[src/rtl/lcd_driver_if.sv]
`default_nettype none
// ============================================================================
//  Module      : lcd_driver_if
//  Description : Mode/ROM/LCD-bus bundle between lcd_driver and its neighbours.
//  Revision    : 1.0 - initial release
// ============================================================================
interface lcd_driver_if;
    logic [1:0] mode_in;
    logic       ready;
    logic [1:0] rom_mode;
    logic [3:0] rom_cnt;
    logic [7:0] rom_data;
    logic       lcd_e;
    logic       lcd_rs;
    logic       lcd_rw;
    logic [7:0] lcd_db;

    modport master (
        input  mode_in, rom_data,
        output ready, rom_mode, rom_cnt, lcd_e, lcd_rs, lcd_rw, lcd_db
    );

    modport slave (
        output mode_in, rom_data,
        input  ready, rom_mode, rom_cnt, lcd_e, lcd_rs, lcd_rw, lcd_db
    );
endinterface
`default_nettype wire

[src/rtl/lcd_driver.sv]
`default_nettype none
// ============================================================================
//  Module      : lcd_driver
//  Description : HD44780 16x2 driver; runs init, writes the mode title to line 1.
//                Optional macro LCD_REFRESH_EN adds a periodic idle rewrite.
//  Revision    : 1.0 - initial release
// ============================================================================
module lcd_driver #(
    parameter int TICK_DIV      = 50,
    parameter int POWERUP_TICKS = 400,
    parameter int CLEAR_TICKS   = 40,
    parameter int REFRESH_TICKS = 20000
) (
    input  logic         clk,
    input  logic         rst_n,
    lcd_driver_if.master bus
);
    localparam int DIV_W = (TICK_DIV > 1) ? $clog2(TICK_DIV) : 1;

    localparam logic [7:0] c_cmd_func_set = 8'h38;
    localparam logic [7:0] c_cmd_disp_on  = 8'h0C;
    localparam logic [7:0] c_cmd_entry    = 8'h06;
    localparam logic [7:0] c_cmd_clear    = 8'h01;
    localparam logic [7:0] c_cmd_addr     = 8'h80;

    typedef enum logic [3:0] {
        ST_PWR_WAIT = 4'd0,
        ST_FUNC_SET = 4'd1,
        ST_DISP_ON  = 4'd2,
        ST_ENTRY    = 4'd3,
        ST_CLEAR    = 4'd4,
        ST_CLR_WAIT = 4'd5,
        ST_ADDR     = 4'd6,
        ST_WRITE    = 4'd7,
        ST_IDLE     = 4'd8
    } state_t;

    if (TICK_DIV < 1 || POWERUP_TICKS < 1 || POWERUP_TICKS > 65536 ||
        CLEAR_TICKS < 1 || CLEAR_TICKS > 65536 ||
        REFRESH_TICKS < 1 || REFRESH_TICKS > 65536) begin : g_bad_params
        $error("lcd_driver: step counts out of range");
    end

    state_t           r_state, w_state_n;
    logic [1:0]       r_phase, w_phase_n;
    logic [15:0]      r_wait, w_wait_n;
    logic [DIV_W-1:0] r_div;
    logic             w_tick;
    logic             w_rewrite;
    logic [1:0]       r_rom_mode, w_rom_mode_n;
    logic [3:0]       r_rom_cnt, w_rom_cnt_n;
    logic             r_lcd_e, w_lcd_e_n;
    logic             r_lcd_rs, w_lcd_rs_n;
    logic [7:0]       r_lcd_db, w_lcd_db_n;
    logic             r_ready, w_ready_n;
`ifdef LCD_REFRESH_EN
    logic [15:0]      r_refresh, w_refresh_n;
`endif

    assign w_tick = (r_div == DIV_W'(TICK_DIV - 1));

    always_ff @(posedge clk) begin
        if (!rst_n)
            r_div <= '0;
        else if (w_tick)
            r_div <= '0;
        else
            r_div <= r_div + DIV_W'(1);
    end

    always_comb begin
        w_state_n    = r_state;
        w_phase_n    = r_phase;
        w_wait_n     = r_wait;
        w_rom_mode_n = r_rom_mode;
        w_rom_cnt_n  = r_rom_cnt;
        w_lcd_e_n    = r_lcd_e;
        w_lcd_rs_n   = r_lcd_rs;
        w_lcd_db_n   = r_lcd_db;
        w_ready_n    = r_ready;
        w_rewrite    = 1'b0;
`ifdef LCD_REFRESH_EN
        w_refresh_n  = r_refresh;
`endif
        // rom_cnt only advances at the S0 boundary, so the new character is
        // picked up during S0 and is settled before E rises.
        if (r_state == ST_WRITE && r_phase == 2'd0)
            w_lcd_db_n = bus.rom_data;

        if (w_tick) begin
            case (r_state)
                ST_PWR_WAIT: begin
                    if (r_wait == 16'(POWERUP_TICKS - 1)) begin
                        w_wait_n   = '0;
                        w_state_n  = ST_FUNC_SET;
                        w_lcd_rs_n = 1'b0;
                        w_lcd_db_n = c_cmd_func_set;
                    end else begin
                        w_wait_n = r_wait + 16'd1;
                    end
                end
                ST_CLR_WAIT: begin
                    if (r_wait == 16'(CLEAR_TICKS - 1)) begin
                        w_wait_n     = '0;
                        w_state_n    = ST_ADDR;
                        w_lcd_rs_n   = 1'b0;
                        w_lcd_db_n   = c_cmd_addr;
                        w_rom_cnt_n  = '0;
                        w_rom_mode_n = bus.mode_in;
                    end else begin
                        w_wait_n = r_wait + 16'd1;
                    end
                end
                ST_IDLE: begin
                    if (bus.mode_in != r_rom_mode) begin
                        w_rom_mode_n = bus.mode_in;
                        w_rewrite    = 1'b1;
                    end
`ifdef LCD_REFRESH_EN
                    else if (r_refresh == 16'(REFRESH_TICKS - 1)) begin
                        w_rewrite = 1'b1;
                    end
                    w_refresh_n = w_rewrite ? 16'd0 : r_refresh + 16'd1;
`endif
                    if (w_rewrite) begin
                        w_ready_n   = 1'b0;
                        w_state_n   = ST_ADDR;
                        w_lcd_rs_n  = 1'b0;
                        w_lcd_db_n  = c_cmd_addr;
                        w_rom_cnt_n = '0;
                    end
                end
                default: begin
                    // Byte-write states: S0 setup, S1 E high, S2 hold.
                    case (r_phase)
                        2'd0: begin
                            w_phase_n = 2'd1;
                            w_lcd_e_n = 1'b1;
                        end
                        2'd1: begin
                            w_phase_n = 2'd2;
                            w_lcd_e_n = 1'b0;
                        end
                        default: begin
                            w_phase_n = 2'd0;
                            case (r_state)
                                ST_FUNC_SET: begin
                                    w_state_n  = ST_DISP_ON;
                                    w_lcd_db_n = c_cmd_disp_on;
                                end
                                ST_DISP_ON: begin
                                    w_state_n  = ST_ENTRY;
                                    w_lcd_db_n = c_cmd_entry;
                                end
                                ST_ENTRY: begin
                                    w_state_n  = ST_CLEAR;
                                    w_lcd_db_n = c_cmd_clear;
                                end
                                ST_CLEAR: begin
                                    w_state_n = ST_CLR_WAIT;
                                end
                                ST_ADDR: begin
                                    w_state_n  = ST_WRITE;
                                    w_lcd_rs_n = 1'b1;
                                    w_lcd_db_n = bus.rom_data;
                                end
                                ST_WRITE: begin
                                    if (r_rom_cnt == 4'd15) begin
                                        w_state_n   = ST_IDLE;
                                        w_rom_cnt_n = '0;
                                        w_ready_n   = 1'b1;
                                    end else begin
                                        w_rom_cnt_n = r_rom_cnt + 4'd1;
                                    end
                                end
                                default: begin
                                    w_state_n = ST_PWR_WAIT;
                                end
                            endcase
                        end
                    endcase
                end
            endcase
        end
    end

    always_ff @(posedge clk) begin
        if (!rst_n) begin
            r_state    <= ST_PWR_WAIT;
            r_phase    <= 2'd0;
            r_wait     <= '0;
            r_rom_mode <= 2'b00;
            r_rom_cnt  <= '0;
            r_lcd_e    <= 1'b0;
            r_lcd_rs   <= 1'b0;
            r_lcd_db   <= '0;
            r_ready    <= 1'b0;
`ifdef LCD_REFRESH_EN
            r_refresh  <= '0;
`endif
        end else begin
            r_state    <= w_state_n;
            r_phase    <= w_phase_n;
            r_wait     <= w_wait_n;
            r_rom_mode <= w_rom_mode_n;
            r_rom_cnt  <= w_rom_cnt_n;
            r_lcd_e    <= w_lcd_e_n;
            r_lcd_rs   <= w_lcd_rs_n;
            r_lcd_db   <= w_lcd_db_n;
            r_ready    <= w_ready_n;
`ifdef LCD_REFRESH_EN
            r_refresh  <= w_refresh_n;
`endif
        end
    end

    assign bus.rom_mode = r_rom_mode;
    assign bus.rom_cnt  = r_rom_cnt;
    assign bus.lcd_e    = r_lcd_e;
    assign bus.lcd_rs   = r_lcd_rs;
    assign bus.lcd_rw   = 1'b0;
    assign bus.lcd_db   = r_lcd_db;
    assign bus.ready    = r_ready;

endmodule
`default_nettype wire

[src/flat_wrapper.sv]
// flat-port wrapper written by rule: the top's interface ports become plain ports
module lcd_driver_flat 
#(
    parameter int TICK_DIV      = 50,
    parameter int POWERUP_TICKS = 400,
    parameter int CLEAR_TICKS   = 40,
    parameter int REFRESH_TICKS = 20000
)
  (clk, rst_n, bus_mode_in, bus_rom_data, bus_ready, bus_rom_mode, bus_rom_cnt, bus_lcd_e, bus_lcd_rs, bus_lcd_rw, bus_lcd_db);
  lcd_driver_if bus_i ();
  input  logic clk;
  input  logic rst_n;
  input wire logic [$bits(bus_i.mode_in)-1:0] bus_mode_in;
  input wire logic [$bits(bus_i.rom_data)-1:0] bus_rom_data;
  output wire logic [$bits(bus_i.ready)-1:0] bus_ready;
  output wire logic [$bits(bus_i.rom_mode)-1:0] bus_rom_mode;
  output wire logic [$bits(bus_i.rom_cnt)-1:0] bus_rom_cnt;
  output wire logic [$bits(bus_i.lcd_e)-1:0] bus_lcd_e;
  output wire logic [$bits(bus_i.lcd_rs)-1:0] bus_lcd_rs;
  output wire logic [$bits(bus_i.lcd_rw)-1:0] bus_lcd_rw;
  output wire logic [$bits(bus_i.lcd_db)-1:0] bus_lcd_db;
  assign bus_i.mode_in = bus_mode_in;
  assign bus_i.rom_data = bus_rom_data;
  assign bus_ready = bus_i.ready;
  assign bus_rom_mode = bus_i.rom_mode;
  assign bus_rom_cnt = bus_i.rom_cnt;
  assign bus_lcd_e = bus_i.lcd_e;
  assign bus_lcd_rs = bus_i.lcd_rs;
  assign bus_lcd_rw = bus_i.lcd_rw;
  assign bus_lcd_db = bus_i.lcd_db;
  lcd_driver #(.TICK_DIV(TICK_DIV), .POWERUP_TICKS(POWERUP_TICKS), .CLEAR_TICKS(CLEAR_TICKS), .REFRESH_TICKS(REFRESH_TICKS)) u_core (.clk(clk), .rst_n(rst_n), .bus(bus_i));
endmodule
[config.mk]
export PLATFORM = ihp-sg13g2
export DESIGN_NAME = lcd_driver_flat
export DESIGN_NICKNAME = d
export VERILOG_FILES = /design/src/rtl/lcd_driver_if.sv /design/src/rtl/lcd_driver.sv /design/src/flat_wrapper.sv
export SDC_FILE = /design/constraint.sdc
export NUM_CORES = 1
export LEC_CHECK = 0
export BUFFER_PORTS_ARGS = -buffer_cell sg13g2_buf_4
export CORE_UTILIZATION = 45
export CTS_CLUSTER_SIZE = 7
export DETAILED_ROUTE_END_ITERATION = 10
export GPL_TIMING_DRIVEN = 0
export HOLD_SLACK_MARGIN = 0.02
export PLACE_DENSITY_LB_ADDON = 0.12
export SLEW_MARGIN = 15
export SYNTH_ARGS = -nofsm -noshare
export SYNTH_HDL_FRONTEND = slang
export SYNTH_SLANG_ARGS = --single-unit
[constraint.sdc]
create_clock -name clk -period 1.82 [get_ports clk]
set_input_delay 0.364 -clock clk [delete_from_list [all_inputs] [get_ports clk]]
set_output_delay 0.364 -clock clk [all_outputs]
set_load 0.02 [all_outputs]
[ihp-sg13g2_excerpts/config.mk]
# From ihp-sg13g2/config.mk (excerpt)
# A value set with ?= is a default, which the design's own settings replace.
export DONT_USE_CELLS += \
sg13g2_lgcp_1 \
sg13g2_sighold \
sg13g2_slgcp_1 \
sg13g2_dfrbp_2
export CORE_MARGIN ?= 17.5
export PLACE_DENSITY ?= 0.65
export MIN_ROUTING_LAYER    ?= Metal2
export MAX_ROUTING_LAYER    ?= Metal5
[ihp-sg13g2_excerpts/tech.lef]
# From ihp-sg13g2/lef/sg13g2_tech.lef (excerpt)
LAYER Metal1
  TYPE ROUTING ;
  DIRECTION HORIZONTAL ;
  PITCH 0.42 ;
  WIDTH 0.16 ;
END Metal1
LAYER Metal2
  TYPE ROUTING ;
  DIRECTION VERTICAL ;
  PITCH 0.48 ;
  WIDTH 0.20 ;
END Metal2
LAYER Metal3
  TYPE ROUTING ;
  DIRECTION HORIZONTAL ;
  PITCH 0.42 ;
  WIDTH 0.20 ;
END Metal3
LAYER Metal4
  TYPE ROUTING ;
  DIRECTION VERTICAL ;
  PITCH 0.48 ;
  WIDTH 0.20 ;
END Metal4
LAYER Metal5
  TYPE ROUTING ;
  DIRECTION HORIZONTAL ;
  PITCH 0.42 ;
  WIDTH 0.20 ;
END Metal5
# From ihp-sg13g2/lef/sg13g2_stdcell.lef (excerpt)
SITE CoreSite
  CLASS CORE ;
  SIZE 0.48 BY 3.78 ;
END CoreSite
[ihp-sg13g2_excerpts/setRC.tcl]
# From ihp-sg13g2/setRC.tcl (excerpt)
# Resistance in kohm and capacitance in pF, per um of wire. Final timing uses extracted values instead.
set_layer_rc -layer Metal2 -resistance 2.53519E-03 -capacitance 1.69121E-04
set_layer_rc -layer Metal3 -resistance 1.54329E-03 -capacitance 1.82832E-04
set_layer_rc -layer Metal4 -resistance 6.31424E-04 -capacitance 1.66454E-04
set_layer_rc -layer Metal5 -resistance 6.84051E-04 -capacitance 8.57431E-05
set_wire_rc -signal -resistance 2.07259E-03 -capacitance 1.73072E-04
set_wire_rc -clock -resistance 2.48603E-03 -capacitance 1.44812E-04
[ihp-sg13g2_excerpts/cells.lib]
/* Parts of the Liberty data used for synthesis and timing (excerpt, values as in the source). It
   holds, for a selection of cell families, the type with the most total area after synthesis (run
   1). It also covers part of the worst setup path after synthesis (run 1). Delay tables are given
   for some arcs of that path. Other cells, attributes and tables are omitted. */
/* ihp-sg13g2/lib/sg13g2_stdcell_typ_1p20V_25C.lib */
library (sg13g2_stdcell_typ_1p20V_25C) {
  delay_model : table_lookup;
  capacitive_load_unit (1,pf);
  leakage_power_unit : "1pW";
  time_unit : "1ns";
  voltage_unit : "1V";
  nom_temperature : 25;
  nom_voltage : 1.2;
  operating_conditions (sg13g2_stdcell_typ_1p20V_25C) {
    process : 1;
    temperature : 25;
    voltage : 1.2;
  }
  lu_table_template (TIMING_DELAY_7x7ds1) {
    variable_1 : input_net_transition;
    variable_2 : total_output_net_capacitance;
  }
  cell (sg13g2_a21oi_1) {
    area : 9.072;
    pin (Y) {
      direction : "output";
      function : "!((A1*A2)+B1)";
      timing () {
        related_pin : "A2";
        timing_sense : negative_unate;
        timing_type : combinational;
        cell_rise (TIMING_DELAY_7x7ds1) {
          index_1 ("0.0186, 0.0966, 0.174, 0.3294, 0.6408, 1.263, 2.5074");
          index_2 ("0.001, 0.0234, 0.039, 0.0648, 0.108, 0.18, 0.3");
          values ( \
            "0.0549455, 0.186451, 0.276798, 0.42621, 0.675843, 1.09195, 1.7847", \
            "0.0831245, 0.219637, 0.310125, 0.459486, 0.709508, 1.12567, 1.81979", \
            "0.100136, 0.247476, 0.338835, 0.488364, 0.738427, 1.15533, 1.84734", \
            "0.12236, 0.296557, 0.393826, 0.546295, 0.796906, 1.21322, 1.90683", \
            "0.149599, 0.375366, 0.487611, 0.654506, 0.914106, 1.33362, 2.02739", \
            "0.180584, 0.486707, 0.627909, 0.826543, 1.11728, 1.56075, 2.26428", \
            "0.221985, 0.635455, 0.826465, 1.08257, 1.43728, 1.94731, 2.70578" \
          );
        }
      }
    }
    pin (A1) {
      direction : "input";
      capacitance : 0.00301392;
      rise_capacitance : 0.00298592;
      fall_capacitance : 0.00304192;
    }
    pin (A2) {
      direction : "input";
      capacitance : 0.00304949;
      rise_capacitance : 0.00309582;
      fall_capacitance : 0.00300316;
    }
    pin (B1) {
      direction : "input";
      capacitance : 0.00287829;
      rise_capacitance : 0.0029488;
      fall_capacitance : 0.00280779;
    }
  }
  cell (sg13g2_dfrbpq_1) {
    area : 48.9888;
    cell_leakage_power : 510.516;
    pin (Q) {
      direction : "output";
      function : "IQ";
    }
    pin (CLK) {
      direction : "input";
      capacitance : 0.00276968;
      rise_capacitance : 0.00296935;
      fall_capacitance : 0.00253673;
    }
    pin (D) {
      direction : "input";
      capacitance : 0.00141962;
      rise_capacitance : 0.00140953;
      fall_capacitance : 0.00142972;
    }
    pin (RESET_B) {
      direction : "input";
      capacitance : 0.00508666;
      rise_capacitance : 0.00509659;
      fall_capacitance : 0.00507838;
    }
    ff (IQ,IQN) {
      clear : "RESET_B'";
      clocked_on : "CLK";
      next_state : "D";
    }
  }
  cell (sg13g2_nand4_1) {
    area : 10.8864;
    pin (Y) {
      direction : "output";
      function : "!(A*B*C*D)";
      timing () {
        related_pin : "A";
        timing_sense : negative_unate;
        timing_type : combinational;
        cell_fall (TIMING_DELAY_7x7ds1) {
          index_1 ("0.0186, 0.0966, 0.174, 0.3294, 0.6408, 1.263, 2.5074");
          index_2 ("0.001, 0.0234, 0.039, 0.0648, 0.108, 0.18, 0.3");
          values ( \
            "0.0571422, 0.23621, 0.358715, 0.560983, 0.899797, 1.46363, 2.40448", \
            "0.0832838, 0.269501, 0.392465, 0.595222, 0.934148, 1.49842, 2.43911", \
            "0.101703, 0.302745, 0.426483, 0.629321, 0.968394, 1.53301, 2.47339", \
            "0.128065, 0.362824, 0.492718, 0.69756, 1.03638, 1.60097, 2.54196", \
            "0.166688, 0.458366, 0.607765, 0.829731, 1.17673, 1.74079, 2.68016", \
            "0.222943, 0.598115, 0.783269, 1.04512, 1.43144, 2.02012, 2.9652", \
            "0.306275, 0.798252, 1.03454, 1.36326, 1.83016, 2.50546, 3.51282" \
          );
        }
      }
    }
    pin (A) {
      direction : "input";
      capacitance : 0.00287103;
      rise_capacitance : 0.00290247;
      fall_capacitance : 0.00283958;
    }
    pin (B) {
      direction : "input";
      capacitance : 0.00301034;
      rise_capacitance : 0.00310698;
      fall_capacitance : 0.00291369;
    }
    pin (C) {
      direction : "input";
      capacitance : 0.00302907;
      rise_capacitance : 0.00313842;
      fall_capacitance : 0.00291972;
    }
    pin (D) {
      direction : "input";
      capacitance : 0.00299934;
      rise_capacitance : 0.00312127;
      fall_capacitance : 0.00287742;
    }
  }
  cell (sg13g2_nor2_1) {
    area : 7.2576;
    cell_leakage_power : 82.9235;
    pin (Y) {
      direction : "output";
      function : "!(A+B)";
    }
    pin (A) {
      direction : "input";
      capacitance : 0.00304068;
      rise_capacitance : 0.00301218;
      fall_capacitance : 0.00306918;
    }
    pin (B) {
      direction : "input";
      capacitance : 0.00291906;
      rise_capacitance : 0.00299277;
      fall_capacitance : 0.00284534;
    }
  }
  cell (sg13g2_xor2_1) {
    area : 14.5152;
    cell_leakage_power : 184.817;
    pin (X) {
      direction : "output";
      function : "(A^B)";
    }
    pin (A) {
      direction : "input";
      capacitance : 0.00574527;
      rise_capacitance : 0.00581365;
      fall_capacitance : 0.00567688;
    }
    pin (B) {
      direction : "input";
      capacitance : 0.00513561;
      rise_capacitance : 0.00521677;
      fall_capacitance : 0.00505445;
    }
  }
}
# Use of the excerpt's cells after synthesis (run 1)
[synth_cell_usage]
columns = ["cell_type", "count", "total_area_um2"]
rows = [
  ["dfrbpq_1", 45, 2204.5],
  ["nor2_1", 41, 297.6],
  ["xor2_1", 15, 217.7],
  ["a21oi_1", 20, 181.4],
  ["nand4_1", 12, 130.6],
  ["other types (26)", 171, 1678.2],
  ["total", 304, 4710.1],
]

# Cell delays on the worst setup path before layout (run 1)
# OpenSTA, ideal clock, no wires.
[synth_launch]
path_type = "input port to flip-flop"
port_arrival_ns = 0.3640
[synth_path_arcs]
columns = ["cell_type", "arc", "edges", "input_slew_ns", "fanout", "load_pF", "cell_delay_ns"]
rows = [
  ["xor2_1", "B to X", "rise to rise", 0.0000, 1, 0.0030, 0.0789],
  ["nor2_1", "A to Y", "rise to fall", 0.0614, 2, 0.0052, 0.0512],
  ["a221oi_1", "B1 to Y", "fall to rise", 0.0349, 7, 0.0232, 0.3002],
  ["nand4_1", "A to Y", "rise to fall", 0.3531, 5, 0.0141, 0.2709],
  ["or2_1", "B to X", "fall to fall", 0.2332, 2, 0.0060, 0.1686],
  ["a21oi_1", "A2 to Y", "fall to rise", 0.0430, 1, 0.0014, 0.0662],
]
[synth_capture]
t_arrival_ns = 1.3000
required_time_ns = 1.6965
slack_ns = 0.3965

==> summary.txt, run 1 <==
Placed design
  – GP Congestion: 0.4678
  – HPWL after DPL: 6996 um
  – Port Buffers: 27
  – Placed cell area: 5516 um2

Yosys
  – Mean Syn Cell Area: 15.49 um2
  – Ys flop type: dfrbpq_1
  – Yosys cell types: 31
  – Synthesized cell area: 4710 um2
  – Synth top area share: 0.4680
  – Number of synthesized register bits: 45
  – Sequential fraction of the synthesis area: 0.4680
  – Synth Instances: 304
  – Ys Warns: 1
  – Dominant cell type by area after synthesis: dfrbpq_1
  – Most common library cells after synthesis: dfrbpq_1, nor2_1, nand2_1
  – Dominant cells by area after synthesis: dfrbpq_1, nor2_1, xor2_1
  – Count leader, synth: dfrbpq_1

Route
  – Final ANT Viol Nets: 0
  – Via-to-Cell Ratio: 5.727
  – Routed vias: 2325
  – WL final: 9027 um
  – Iteration-0 DRC Markers: 197
  – Drt pass-1 iters: 4
  – Routed wire per std cell: 22.23 um
  – DRC: 0

Timing
  – Worst Skew: 0.008169 ns
  – Final slew viol count: 0
  – Max-slew headroom: 0.8070
  – Final Cycle Share: 0.9282
  – Max-fanout violation count: 0
  – Final Setup Violations: 0
  – RSZ-0062 raised after global routing: false
  – Tightest Pin Transition: 0.4840 ns
  – Final Hold Fails: 0
  – Peak Freq: 592.0 MHz
  – Final Critical Period: 1.689 ns
  – Hold_ws: 0.2920 ns

Floorplan
  – Tap cell count: 0
  – Die X: 137.3 um
  – Rows: 26
  – # IOs: 30
  – Starting Density: 0.4710
  – Die Y-Extent: 137.3 um
  – Die ar.: 18850 um2
  – Core area: 10000 um2

Layout
  – Area Overhead vs Synth: 21.80%
  – Diodes inserted: 0
  – Share of cells above drive strength 1: 0.1207
  – Nets@finish: 417
  – Fin util: 0.5737
  – Cell area after layout: 5737 um2

Worst hold path
  – Worst Hold Depth: 2
  – Hold WC Path Type: reg2reg

GRT
  – First-pass GRT wire length: 14660 um
  – Largest net degree at the start of global routing: 9
  – Initial antenna violation count: 0
  – Grt ovf: 0
  – Vias in the first global route: 2383
  – Total Routing Usage GR: 0.06874

Power and ir drop
  – Leak pwr: 290.8 nW
  – PwrDens: 314.9 nW/um2
  – Max VDD drop: 2.453 mV

Clock network
  – CTS tree: built
  – Clk root buf: buf_4
  – Clock buffer depth: 2
  – H-tree depth reported by CTS: 3
  – TritonCTS buffer count: 9
  – TritonCTS Sinks: 45
  – Post-CTS Hold Buffers: 0
  – Worst-path clk slew: 0.05 ns
  – Worst-skew pair later-pin latency: 0.23 ns

Setup path
  – Cell breakdown of the critical path: nor4_1 > nand4_1 > nand2_1 > nand2_2 > o21ai_1 > o21ai_1
  – Worst Setup Start Kind: flop
  – Reg2Reg Depth: 6
  – CP Data Required Time: 1.93 ns
  – Max FO, Critical Path: 7
  – CP peak stage delay: 0.33 ns
  – Critical path's slowest cell: nand4_1
  – Critical Path AT: 1.80 ns
  – Critical Path End Type: flop
  – Setup CP Type: reg2reg
  – Worst path most repeated cell: o21ai_1

Run status
  – Outcome: completed

Run
  – Max_cap viols: 0
repair_timing:
action	4_1_cts	5_1_grt
setup buffers	4	2
endpoints found under the setup margin	13	15
gates resized for setup	2	2
pin swaps	2	1
cells by family (layout without fill, tap and decap cells):
family	after synthesis	after routing	synth area share
simple gates	156	156	0.2966
compound gates	49	49	0.1009
flops	45	45	0.4680
xor+xnor	24	24	0.07396
buf+inv	22	80	0.03428
mux	6	6	0.02311
other cells	2	46	0.003082
routing by layer:
layer   routed length, um  global-route usage  up-vias  share of wire
Metal5                  0                   0        -              0
Metal4                245                   0        0          0.027
Metal3               4136              0.1087       52           0.46
Metal2               4645              0.1743     1024           0.51
Metal1                  -                   -     1249              -
state kept, by name, indices dropped and copies added (netlist names):
signal	count
u_core.r_state	4
u_core.bus.rom_cnt	4
u_core.bus.lcd_e	1
u_core.r_div	6
u_core.bus.lcd_db	8
u_core.r_phase	2
u_core.bus.lcd_rs	1
u_core.bus.rom_mode	2
u_core.bus.ready	1
u_core.r_wait	16
critical path, delay by kind of cell (launching register included):
family           cells  cell delay (ns)
AND/OR/NAND/NOR      4             0.96
AO/OA/AOI/OAI        2             0.38
flip-flops           1             0.22
final cells by class:
class / count / area, um2
inverter: 8 / 48.99
clock buffer: 9 / 130.6
tie: 46 / 333.8
fill: 551 / 4264
sequential: 45 / 2205
buffer: 14 / 112.5
clock inverter: 3 / 16.33
multi-input combinational: 235 / 2337
timing repair buffer: 46 / 553.4
cells in the final DEF (no fill, tap or decap), types with 10 or more instances in the layout:
master and n:
dfrbpq_1 45, and2_1 11, nand4_1 12, buf_4 39, nor2_1 41, buf_1 23
nand3_1 16, tiehi 45, nand2_1 25, a21oi_1 20, nand2b_1 10, o21ai_1 21
inv_1 10, xor2_1 15
power breakdown:
| part | internal (mW) | switching (mW) |
|---|---|---|
| combinational | 0.0198 | 0.0338 |
| sequential | 1.34 | 0.00314 |
| clock | 0.187 | 0.224 |
| total | 1.55 | 0.261 |
path summary, 6_finish.rpt:
path                                  startpoint  slack (ns)                         endpoint
setup / recovery  u_core.r_wait[13]$_SDFFE_PN0P_        0.13  u_core.bus.lcd_db[6]$_SDFF_PN0_
hold / removal     u_core.bus.ready$_SDFFE_PN0P_        0.29    u_core.bus.ready$_SDFFE_PN0P_
setup reg to reg  u_core.r_wait[13]$_SDFFE_PN0P_        0.13  u_core.bus.lcd_db[6]$_SDFF_PN0_
hold reg to reg    u_core.bus.ready$_SDFFE_PN0P_        0.29    u_core.bus.ready$_SDFFE_PN0P_
per-stage QoR:
stage          setup slack (ns)  std cells  total power [mW]  setup TNS [ns]
6_report                 0.1307        406             1.807               0
5_1_grt                0.004089        406             1.869               0
4_1_cts                 0.08171        404             1.822               0
3_5_place_dp            -0.1430        388             1.413         -0.9254
3_3_place_gp            0.05104        375             1.410               0
2_1_floorplan            0.3965        348             1.388               0
Power figures use the tool's default switching activity.
==> inputs of run 2 (changes only) <==
Settings changed: CORE_ASPECT_RATIO set to 1.25.
==> run 2 against run 1 <==
  * Worst setup slack improved by 0.024 ns
  * Clock power is essentially flat
  * Final cell count is 0.49% higher
  * Wire length down 1.0%
  * Register-to-register slack improved by 0.02 ns
  * Clock skew shrank 0.0024 ns
  * Sequential cell count stayed put
  * Critical path type unchanged
  * Critical endpoint is now u_core.r_wait[5]$_SDFFE_PN0P_
  * Highest routed layer is now Metal5
==> summary.txt, run 2 (synthesized netlist as in run 1, its figures left out) <==
GRT
  – Largest net degree at the start of global routing: 9 (unchanged)
  – Total Routing Usage GR: 0.06999 (+0.001248)
  – Grt ovf: 0 (unchanged)
  – Initial antenna violation count: 0 (unchanged)
  – First-pass GRT wire length: 14630 um (-0.20%)
  – Vias in the first global route: 2374 (-0.38%)

Timing
  – Final Hold Fails: 0 (unchanged)
  – Final Critical Period: 1.665 ns (-0.02434 ns)
  – Tightest Pin Transition: 0.4075 ns (-0.07657 ns)
  – Final Cycle Share: 0.9148 (-0.01337)
  – Max-fanout violation count: 0 (unchanged)
  – Setup_tns: 0 ns (unchanged)
  – PnR worst setup slack: 0.1550 ns (+0.02434 ns)
  – Peak Freq: 600.6 MHz (+1.5%)
  – Max-slew headroom: 0.8375 (+0.03054)
  – Worst Skew: 0.005799 ns (-0.002370 ns)
  – RSZ-0062 raised after global routing: false
  – Final Setup Violations: 0 (unchanged)
  – Final slew viol count: 0 (unchanged)

Setup path
  – Critical Path AT: 1.77 ns (-0.03 ns)
  – Max FO, Critical Path: 8 (+1)
  – CP Data Required Time: 1.93 ns (about the same)
  – Critical Path End Type: flop
  – Worst Setup Start Kind: flop
  – Reg-to-reg slack, setup: 0.16 ns (+0.02 ns)
  – Worst r2r src: u_core.r_div[0]$_SDFF_PP0_
  – Reg2Reg Depth: 8 (+2)
  – Critical R2R Capture: u_core.r_wait[5]$_SDFFE_PN0P_
  – Setup CP Type: reg2reg

Route
  – Metal2 Wirelength: 4657 um (+0.26%)
  – Iteration-0 DRC Markers: 92 (-53%)
  – Final ANT Viol Nets: 0 (unchanged)
  – Routed wl Metal4: 650 um (+170%)
  – WL final: 8933 um (-1.0%)
  – Via-to-Cell Ratio: 5.846 (+2.1%)
  – Drt pass-1 iters: 4 (unchanged)
  – Routed vias: 2385 (+2.6%)
  – DRC: 0 (unchanged)
  – Routed wire per std cell: 21.89 um (-1.5%)
  – Metal3 Wirelength: 3593 um (-13%)

Power and ir drop
  – PwrDens: 314.7 nW/um2 (about the same)
  – Max VDD drop: 2.950 mV (+20%)
  – Leak pwr: 283.5 nW (-2.5%)

Clock network
  – Worst-path clk slew: 0.05 ns (about the same)
  – Post-CTS Hold Buffers: 0 (unchanged)
  – TritonCTS buffer count: 9 (unchanged)
  – CTS tree: built
  – Clock buffer depth: 2 (unchanged)
  – Clk root buf: buf_4
  – H-tree depth reported by CTS: 3 (unchanged)
  – Worst-skew pair later-pin latency: 0.23 ns (about the same)
  – TritonCTS Sinks: 45 (unchanged)

Placed design
  – Place WS: -0.1129 ns (+0.03015 ns)
  – Port Buffers: 27 (unchanged)
  – HPWL after DPL: 7013 um (+0.24%)
  – GP Congestion: 0.4513 (-3.5%)

Worst hold path
  – WHS Endpoint: u_core.bus.ready$_SDFFE_PN0P_
  – Worst Hold Depth: 2 (unchanged)
  – Hold WC Path Type: reg2reg
  – HP Start: u_core.bus.ready$_SDFFE_PN0P_

Layout
  – Diodes inserted: 0 (unchanged)
  – Commonest cells after routing, fill and taps aside: dfrbpq_1, tiehi, nor2_1, buf_4, buf_1
  – Nets@finish: 419 (+0.48%)
  – Max reg flops: 16 (unchanged)
  – # fillers: 588 (+6.7%)
  – Fin util: 0.5739 (about the same)
  – Share of cells above drive strength 1: 0.1152 (-0.005494)
  – Top reg by flops: u_core.r_wait
  – Area Overhead vs Synth: 21.80% (unchanged)

Floorplan
  – Die ar.: 18900 um2 (+0.23%)
  – # IOs: 30 (unchanged)
  – Tap cell count: 0 (unchanged)
  – Die X: 126.5 um (-7.9%)
  – Starting Density: 0.4711 (about the same)
  – Rows: 29 (+12%)
  – Die Y-Extent: 149.4 um (+8.8%)
  – Core area: 9997 um2 (about the same)

Run
  – Max_cap viols: 0 (unchanged)

Run status
  – Outcome: completed
-- run 2: area by class of cell --
cell class / count / area (um2) / area share
buffer: 14 / 114.3 / 0.01992
clock buffer: 9 / 130.6 / 0.02277
clock inverter: 3 / 16.33 / 0.002846
inverter: 8 / 48.99 / 0.008539
multi-input combinational: 235 / 2337 / 0.4073
sequential: 45 / 2205 / 0.3843
tie: 46 / 333.8 / 0.05819
timing repair buffer: 48 / 551.6 / 0.09614
-- run 2: through the flow --
| stage | total power [mW] | area (um2) | hold WS [ns] | cells |
|---|---|---|---|---|
| after floorplan | 1.388 | 5030 | 0.2659 | 348 |
| after global placement | 1.410 | 5421 | 0.2850 | 375 |
| after detailed placement | 1.414 | 5516 | 0.2836 | 388 |
| after CTS | 1.824 | 5694 | 0.2971 | 403 |
| after global routing | 1.876 | 5737 | 0.3120 | 408 |
| final | 1.805 | 5737 | 0.2914 | 408 |
-- run 2: critical path: stages, from the launching register on --
cell and delay [ns]:
dfrbpq_1 0.22, nor2b_1 0.14, nand4_1 0.37, nor2_1 0.17
buf_1 0.14, buf_1 0.17, nand4_1 0.16, xnor2_1 0.12
nor2_1 0.06
-- run 2: worst max-delay path by stage --
stage	from	end	slack (ns)	cells after the start
6_report	u_core.r_div[0]$_SDFF_PP0_	u_core.r_wait[5]$_SDFFE_PN0P_	0.16	8
5_1_grt	u_core.r_div[0]$_SDFF_PP0_	u_core.r_wait[5]$_SDFFE_PN0P_	0.002	8
4_1_cts	u_core.r_state[3]$_SDFFE_PN0P_	u_core.bus.lcd_db[3]$_SDFF_PN0_	0.05	11
3_5_place_dp	u_core.r_state[3]$_SDFFE_PN0P_	u_core.bus.ready$_SDFFE_PN0P_	-0.11	9
3_3_place_gp	bus_mode_in[0]	u_core.bus.ready$_SDFFE_PN0P_	0.11	7
2_1_floorplan	bus_mode_in[1]	u_core.bus.ready$_SDFFE_PN0P_	0.40	6
-- run 2: where the power goes --
part	internal, mW	switching [mW]	total, mW
sequential	1.34	0.00329	1.34
clock	0.187	0.222	0.409
combinational	0.0203	0.0341	0.0544
-- run 2: per-layer routing --
| metal | track usage | up-vias | share of wire |
|---|---|---|---|
| Metal5 | 0 | - | 0.0035 |
| Metal4 | 0.003782 | 4 | 0.073 |
| Metal1 | - | 1253 | - |
| Metal3 | 0.1007 | 86 | 0.40 |
| Metal2 | 0.1866 | 1042 | 0.52 |
-- run 2: what timing repair did --
action                                  in CTS  in global routing
gates resized for setup                      1                  3
endpoints found under the setup margin      15                  9
endpoints found under the hold margin        0                  0
pin swaps                                    2                  4
setup buffers                                3                  5
